[src/rtl/seq_ctrl_pkg.sv]
// Shared types and default sizes for the serial pattern detector controller.
package seq_ctrl_pkg;

  localparam int STATE_W   = 2;
  localparam int DEF_PAT_W = 8;
  localparam int DEF_CNT_W = 8;

  typedef enum logic [STATE_W-1:0] {
    ST_IDLE = 2'd0,
    ST_RUN  = 2'd1,
    ST_DONE = 2'd2
  } state_e;

endpackage

[src/rtl/seq_shift_cmp.sv]
// Serial history, fill counter and pattern compare for seq_detect_ctrl.
// Build option: SEQ_OVERLAP_EN keeps the fill count after a hit so that
// overlapping occurrences are counted; without it a hit restarts the fill.
module seq_shift_cmp
  import seq_ctrl_pkg::*;
#(
  parameter int PAT_W = DEF_PAT_W,
  parameter int LEN_W = $clog2(PAT_W) + 1
) (
  input  logic             clk,
  input  logic             rst_n,
  input  logic             i_clear,
  input  logic             i_shift,
  input  logic             i_w,
  input  logic [PAT_W-1:0] i_pattern,
  input  logic [LEN_W-1:0] i_len,
  output logic             o_hit
);

  // Only PAT_W-1 past bits are stored: the compare always includes the bit
  // arriving this cycle, so the oldest stored bit is never needed again.
  logic [PAT_W-2:0] r_hist;
  logic [LEN_W-1:0] r_fill;
  logic [PAT_W-1:0] w_window;
  logic [PAT_W-1:0] w_mask;
  logic [LEN_W-1:0] w_fill_inc;

  // Evaluate the compare on the just-shifted window and the incremented fill.
  always_comb begin
    // NOTE: every signal written here gets a value on every path (defaults
    // first), otherwise synthesis infers a latch to hold the old value.
    w_window   = {r_hist, i_w};
    w_fill_inc = (r_fill == LEN_W'(PAT_W)) ? r_fill : r_fill + 1'b1;
    w_mask     = '0;
    for (int i = 0; i < PAT_W; i++) begin
      w_mask[i] = (i < int'(i_len));
    end
    o_hit = i_shift && (w_fill_inc >= i_len) &&
            ((w_window & w_mask) == (i_pattern & w_mask));
  end

  // History and fill update on each qualified bit; start clears both.
  always_ff @(posedge clk or negedge rst_n) begin
    // NOTE: state registers use non-blocking assignments so every flop
    // samples pre-edge values regardless of statement order.
    if (!rst_n) begin
      r_hist <= '0;
      r_fill <= '0;
    end else if (i_clear) begin
      r_hist <= '0;
      r_fill <= '0;
    end else if (i_shift) begin
      r_hist <= w_window[PAT_W-2:0];
`ifdef SEQ_OVERLAP_EN
      r_fill <= w_fill_inc;
`else
      r_fill <= o_hit ? '0 : w_fill_inc;
`endif
    end
  end

endmodule

[src/rtl/seq_detect_ctrl.sv]
// Serial pattern detector controller: configuration handshake, IDLE/RUN/DONE
// run control, match pulse and saturating match counter.
// Build option: SEQ_OVERLAP_EN (see seq_shift_cmp) enables overlapping matches.
module seq_detect_ctrl
  import seq_ctrl_pkg::*;
#(
  parameter  int PAT_W = DEF_PAT_W,
  parameter  int CNT_W = DEF_CNT_W,
  localparam int LEN_W = $clog2(PAT_W) + 1
) (
  input  logic             Clock,
  input  logic             Reset_n,
  input  logic             cfg_valid,
  output logic             cfg_ready,
  input  logic [PAT_W-1:0] cfg_pattern,
  input  logic [LEN_W-1:0] cfg_len,
  input  logic [CNT_W-1:0] cfg_target,
  input  logic             start,
  input  logic             stop,
  input  logic             w,
  input  logic             w_valid,
  output logic             z,
  output logic [CNT_W-1:0] match_cnt,
  output logic             busy,
  output logic             done
);

  state_e           r_state;
  state_e           w_state_nxt;
  logic [PAT_W-1:0] r_pattern;
  logic [LEN_W-1:0] r_len;
  logic [CNT_W-1:0] r_target;
  logic [CNT_W-1:0] r_match_cnt;
  logic             r_z;

  logic             w_clear;
  logic             w_shift;
  logic             w_hit;
  logic             w_cfg_acc;
  logic [LEN_W-1:0] w_len_clamped;
  logic [CNT_W-1:0] w_cnt_inc;

  assign cfg_ready = (r_state == ST_IDLE);
  assign busy      = (r_state == ST_RUN);
  assign done      = (r_state == ST_DONE);
  assign z         = r_z;
  assign match_cnt = r_match_cnt;

  assign w_cfg_acc     = cfg_valid && cfg_ready;
  assign w_shift       = (r_state == ST_RUN) && w_valid;
  assign w_len_clamped = (cfg_len == '0)             ? LEN_W'(1)     :
                         (cfg_len > LEN_W'(PAT_W))  ? LEN_W'(PAT_W) : cfg_len;
  assign w_cnt_inc     = (r_match_cnt == '1) ? r_match_cnt : r_match_cnt + 1'b1;

  seq_shift_cmp #(
    .PAT_W (PAT_W),
    .LEN_W (LEN_W)
  ) u_shift_cmp (
    .clk       (Clock),
    .rst_n     (Reset_n),
    .i_clear   (w_clear),
    .i_shift   (w_shift),
    .i_w       (w),
    .i_pattern (r_pattern),
    .i_len     (r_len),
    .o_hit     (w_hit)
  );

  // Next-state logic: stop wins over start everywhere; start is ignored in RUN.
  always_comb begin
    w_state_nxt = r_state;
    w_clear     = 1'b0;
    unique case (r_state)
      ST_IDLE, ST_DONE: begin
        if (stop) begin
          w_state_nxt = ST_IDLE;
        end else if (start) begin
          w_state_nxt = ST_RUN;
          w_clear     = 1'b1;
        end
      end
      ST_RUN: begin
        if (stop) begin
          w_state_nxt = ST_IDLE;
        end else if (w_hit && (r_target != '0) && (w_cnt_inc == r_target)) begin
          w_state_nxt = ST_DONE;
        end
      end
      default: w_state_nxt = ST_IDLE;
    endcase
  end

  // State register.
  always_ff @(posedge Clock or negedge Reset_n) begin
    if (!Reset_n) r_state <= ST_IDLE;
    else          r_state <= w_state_nxt;
  end

  // Configuration registers, loaded only while idle.
  always_ff @(posedge Clock or negedge Reset_n) begin
    // NOTE: these small config registers are reset because their reset
    // values (len=1, target=unlimited) are visible behaviour after start.
    if (!Reset_n) begin
      r_pattern <= '0;
      r_len     <= LEN_W'(1);
      r_target  <= '0;
    end else if (w_cfg_acc) begin
      r_pattern <= cfg_pattern;
      r_len     <= w_len_clamped;
      r_target  <= cfg_target;
    end
  end

  // Match pulse and saturating match counter; start clears the count, stop keeps it.
  always_ff @(posedge Clock or negedge Reset_n) begin
    if (!Reset_n) begin
      r_z         <= 1'b0;
      r_match_cnt <= '0;
    end else begin
      r_z <= w_hit;
      if (w_clear)    r_match_cnt <= '0;
      else if (w_hit) r_match_cnt <= w_cnt_inc;
    end
  end

endmodule

[config.mk]
export PLATFORM = asap7
export DESIGN_NAME = seq_detect_ctrl
export DESIGN_NICKNAME = d
export VERILOG_FILES = /design/src/rtl/seq_ctrl_pkg.sv /design/src/rtl/seq_shift_cmp.sv /design/src/rtl/seq_detect_ctrl.sv
export SDC_FILE = /design/constraint.sdc
export NUM_CORES = 1
export LEC_CHECK = 0
export ABC_AREA = 1
export BUFFER_PORTS_ARGS = -buffer_cell BUFx2_ASAP7_75t_R
export CAP_MARGIN = 40
export CELL_PAD_IN_SITES_DETAIL_PLACEMENT = 1
export CELL_PAD_IN_SITES_GLOBAL_PLACEMENT = 1
export CORE_MARGIN = 3
export CORE_UTILIZATION = 30
export CORNER = BC
export CTS_BUF_LIST = BUFx4_ASAP7_75t_R
export DETAILED_ROUTE_END_ITERATION = 10
export HOLD_SLACK_MARGIN = 12.0
export PLACE_DENSITY = 0.67
export SLEW_MARGIN = 5
export SYNTH_ARGS = -nofsm -noshare
export SYNTH_HDL_FRONTEND = slang
export SYNTH_SLANG_ARGS = --single-unit
[constraint.sdc]
# times in ps, capacitances in fF
create_clock -name Clock -period 239 [get_ports Clock]
set_input_delay 11.95 -clock Clock [delete_from_list [all_inputs] [get_ports Clock]]
set_output_delay 11.95 -clock Clock [all_outputs]
set_load 0.5 [all_outputs]
; ---- Word-level counts from Yosys, hierarchy flattened
; Cells that the tools add are included.
[op_classes]
bitwise = 2
add_sub_neg = 2
n_reduce_logical = 13
mux = 19
n_lt_le_gt_ge = 10
eq_ne = 8
[ops]
columns = cell, count
row1 = 4-bit two-way mux, 6
row2 = 8-bit two-way mux, 3
row3 = 8-bit AND, 2
row4 = 8-bit equality test, 2
row5 = 3-bit by 4-bit less-than comparator with 1-bit output (first input constant), 4
row6 = 7-bit two-way mux, 2
row7 = 8-bit by 1-bit adder with 8-bit output (second input constant), 1
row8 = 8-bit equality test (second input constant), 1
row9 = 1-bit by 4-bit less-than comparator with 1-bit output (first input constant), 2
row10 = 2-bit by 4-bit less-than comparator with 1-bit output (first input constant), 2
row11 = 2-bit two-way mux, 4
row12 = 8-bit nonzero test, 1
row13 = 1-bit logical AND, 6
row14 = 4-bit by 1-bit adder with 4-bit output (second input constant), 1
row15 = 4-bit equality test (second input constant), 1
row16 = 4-bit >= comparator, 1
row17 = 4-bit greater-than comparator (second input constant), 1
row18 = 4-bit zero test, 1
row19 = 2-bit case mux with 2 select lines, 1
row20 = 2-bit nonzero test, 2
row21 = 1-bit two-way mux, 3
row22 = 3-bit by 2-bit != test with 1-bit output (second input constant), 1
row23 = 3-bit != test (second input constant), 1
row24 = 2-bit by 1-bit equality test with 1-bit output (second input constant), 1
row25 = 4 further kinds, 4
[totals]
ff_bits = 42
word_cells = 62
output_inout_bits = 12

; ---- Depth between registers and ports, before layout
[logic_depth]
word_depth = 10
mapped_depth = 12
depth_no_buf = 11

; ---- By module
; From an unflattened synthesis, not the netlist that was laid out.
[hier_totals]
hier_cells = 299
area_unflattened_um2 = 40.926
[modules_own_cells]
columns = module, area_each_um2, n_inst, seq_area_each_um2, cells_per_inst
row1 = seq_detect_ctrl, 26.886, 1, 11.751, 195
row2 = seq_shift_cmp, 14.041, 1, 4.170, 104

; ---- Worst setup path before layout
; Ideal clock, no wire load.
[synth_timing]
path_kind = reg-to-reg
startpoint = register r_match_cnt[0], in the netlist match_cnt[0]
endpoint = register r_state[0]
path_buffers = 0
path_stages_with_launch = 11
required_ps = 223.9
t_arrival_ps = 200.9
setup_slack_ps = 23.0
cell_sequence = DFFASRHQNx1 NOR2x2 NAND2x2 NOR2x2 NAND2x2 NAND2x2 XOR2x1 NOR2x1 NAND3x1 OAI21x1 NAND2x1
[synth_via]
elab_chain_cells = 6
elab_cells_between_ends = 7
[synth_lines]
columns = item, line
row1 = start: declaration, seq_detect_ctrl.sv:33  ; logic [CNT_W-1:0] r_match_cnt;
row2 = start signal: assignment, seq_detect_ctrl.sv:122  ; else if (w_hit) r_match_cnt <= w_cnt_inc;
row3 = 8-bit by 1-bit adder with 8-bit output / 8-bit equality test (equally long branches), seq_detect_ctrl.sv:53  ; assign w_cnt_inc = (r_match_cnt == '1) ? r_match_cnt : r_match_cnt + 1'b1;
row4 = 8-bit two-way mux (*), seq_detect_ctrl.sv:53
row5 = 8-bit equality test (*), seq_detect_ctrl.sv:85  ; end else if (w_hit && (r_target != '0) && (w_cnt_inc == r_target)) begin
row6 = 1-bit logical AND (*), seq_detect_ctrl.sv:85
row7 = 3-bit by 2-bit != test with 1-bit output (no source line) (*), -
row8 = 2-bit AND reduction (no source line) (*), -
row9 = end signal: assignment, seq_detect_ctrl.sv:96  ; else r_state <= w_state_nxt;
row10 = end: declaration, seq_detect_ctrl.sv:28  ; state_e r_state;
; Every way passes the cells marked *; elsewhere a longest branch is shown, timed or not.
; A chain may end at the register's enable or synchronous reset.

; ---- Worst setup path after layout
[layout_timing]
startpoint = register r_match_cnt[1], in the netlist match_cnt[1]
endpoint = register r_state[1]
; Same word-level chain as after synthesis.

==> results.md <==
* Critical Path Most Common Cell: NAND2x2
* Synth top area share at around a third
* Post-synth design cell area at 45.7 sq um
* Clock slew at reported path FFs at 20 ps
* Post-layout util at 40.5%
* CTS H-Tree Depth at 2
* DP Area at 52.7 sq um
* Asr flop ratio synth at 100%
* CTS buffer count at 5
* Power Dens Cells at around 15000 nW/um^2
* Area grow syn2layout at 29.7%
* Worst Path Class, Setup: flop to flop
* Share of layout cells above drive strength 1 at 35.5%
* Chip Height at 18.3 um
* CP Capture Type: flop
* FP Rows at 44
* Starting density of the core at about 31%
* Final Cell Area at 59.3 sq um
* Max clock buf depth at 2
* Fmax achieved at approximately 4400 MHz
* Root Buffer Master: BUFx4
* Later-pin clock latency in the skew report at 44 ps
* RD Place Congestion at 0.525
* Die width at between 15 and 20 um
* Critical path cell sequence: NOR2x2 -> NAND2x2 -> NOR2x2 -> NAND2x2 -> NAND2x2 -> NOR2x1 -> OAI21x1 -> NOR3x1 -> NAND2x1 -> AOI21x1 -> BUFx2
* Final Cycle Share at ~96%
* Clk sink count at 42
* Worst Path Max Fanout at 7
* Number of max-cap violations at 0
* Area leader, netlist: DFFASRHQNx1
* Final-report hold violation count at 0
* Leak Pwr at 30.0 nW
* Avg Inst Size Synth at about 0.13 sq um
* Status: finished, final reports clean
* Vias at 3281
* Grt ovf at 0
* Dominant synthesized flop cell: DFFASRHQNx1
* First-pass GRT wire length at 1.67 mm
* Seq cells post-synth at 42
* Startpoint class of the critical path: flop
* IO buf count at 38
* Post-route ant nets at 0
* Clock skew at 2.67 ps
* Vias in the first global route at 3372
* CTS tree: done
* Design Power at 870 uW
* Diodes inserted at 0
* Final setup violating endpoints at 0
* Worst Tran Pin Value at 89.6 ps
* Distinct cells, synth at 30
* Yosys synthesis warning count at 1
* VDD IR max at 3.77 mV
* Part of the Yosys area used for sequential elements at a little over a third
* Synth top cells by count: NOR2x1 (61), INVx1 (52), DFFASRHQNx1 (42)
* Post-layout minimum cycle time at 229 ps
* First-pass DRT Iterations at 3
* CP max stage cell: DFFASRHQNx1
* Req. time, crit path at 270 ps
* Cell with the most instances after synthesis: NOR2x1
* Num ports at 39
* Dominant cells by area after synthesis: DFFASRHQNx1 (35%), NOR2x1 (12%), OAI21x1 (7.9%)
* DR iter-0 viols at 40
* Layout Nets at ~540
* Setup TNS at 0 ps
* Fin cells at 598
* Unrepaired setup endpoints after global routing: false
* Largest stage delay on the critical path at 51 ps
* Mapped Cells at 345
* Placed Cells at 512
* Routed WL at 1.02 mm
* Slew Limit Fails at 0
* Drt drc at 0
* Worst Path Arrival at 259 ps
* Vias per cell at 5.49
* Post-DP HPWL at just over 800 um
* CORE AREA at 146 sq um
* Hold Path Class: input port to flop
* CTS-repair resized insts at 0
* GRT Resource Usage Total at 3.78%
* Die footprint at 336 sq um
* Slew HR at 72.0%
* Routed len/inst at roughly 1.7 um
* Pin count of the biggest net entering global routing at 26
[metrics by stage]
stage / worst slack (ps) / hold WS, ps
after global routing: 0.536 / 12.3
after floorplan: 23.0 / -13.8
after detailed placement: 14.1 / 27.0
after global placement: 16.1 / 26.8
final: 10.2 / 12.9
after CTS: 9.54 / 12.4
[cells by family (layout without fill, tap and decap cells)]
logic type | after synthesis | in the layout | share of synthesized area, %
simple gates | 130 | 130 | 29.1
compound gates | 82 | 82 | 20.4
other cells | 1 | 42 | 0.0957
buf+inv | 70 | 194 | 8.55
flops | 42 | 42 | 34.8
xor+xnor | 20 | 20 | 7.05
[layout make-up]
type	count	area (sq um)
Fill cell	947	87.0
Multi-Input combinational cell	232	25.8
Sequential cell	42	15.9
Timing Repair Buffer	130	9.81
Tap cell	88	2.57
Inverter	56	2.52
Tie cell	42	1.84
Clock buffer	6	0.612
Clock inverter	2	0.160
[cells in the final DEF, fill, tap and decap left out, types with 11 or more instances in the layout]
| cell type | Yosys | final |
|---|---|---|
| TIEHIx1 | 1 | 42 |
| NAND2x1 | 39 | 39 |
| AO21x1 | 16 | 16 |
| AOI21x1 | 14 | 14 |
| DFFASRHQNx1 | 42 | 42 |
| INVx1 | 52 | 52 |
| NOR2x1 | 61 | 61 |
| XOR2x2 | 11 | 11 |
| BUFx3 | 1 | 13 |
| BUFx2 | 7 | 115 |
| OAI21x1 | 31 | 31 |
[path summary, 6_finish.rpt]
path / start / end / slack (ps) / cells after the start
worst min-delay path: start / r_state[0] / 13 / 5
worst max register to register: match_cnt[1] / r_state[1] / 10 / 11
worst max-delay path: match_cnt[1] / r_state[1] / 10 / 11
max in group asynchronous: Reset_n / r_len[0] / 163 / 5
worst min register to register: match_cnt[3] / match_cnt[3] / 41 / 1
min in group asynchronous: Reset_n / r_target[4] / 17 / 5
[flip-flops by register name, indices dropped and copies added (netlist names)]
register            flops
match_cnt               8
r_pattern               8
r_target                8
u_shift_cmp.r_hist      7
r_len                   4
u_shift_cmp.r_fill      4
r_state                 2
z                       1
[power breakdown]
part | total, mW | internal, mW | switching [mW]
clock network | 0.159 | 0.0651 | 0.0938
logic | 0.421 | 0.191 | 0.230
registers | 0.290 | 0.235 | 0.0543
total | 0.870 | 0.492 | 0.378
[worst max-delay path, delay by kind of cell (launching register included)]
| kind | cells | cell delay, ps |
|---|---|---|
| compound gates | 2 | 18 |
| buf+inv | 1 | 14 |
| flops | 1 | 51 |
| simple gates | 8 | 128 |
[repair_timing]
action	4_1_cts	5_1_grt
endpoints found under the hold margin	54	0
setup endpoints to repair	0	3
setup buffers	0	1
hold buffers	77	0
[layer usage]
metal | vias up | wire length, um | track usage [%]
M7 | - | 0 | 0
M6 | 0 | 0 | 0
M5 | 0 | 42 | 1.41
M4 | 24 | 75 | 1.39
M3 | 92 | 487 | 7.51
M2 | 1797 | 411 | 8.01
M1 | 1368 | - | -
No activity file was read; power rests on OpenSTA's default activity.
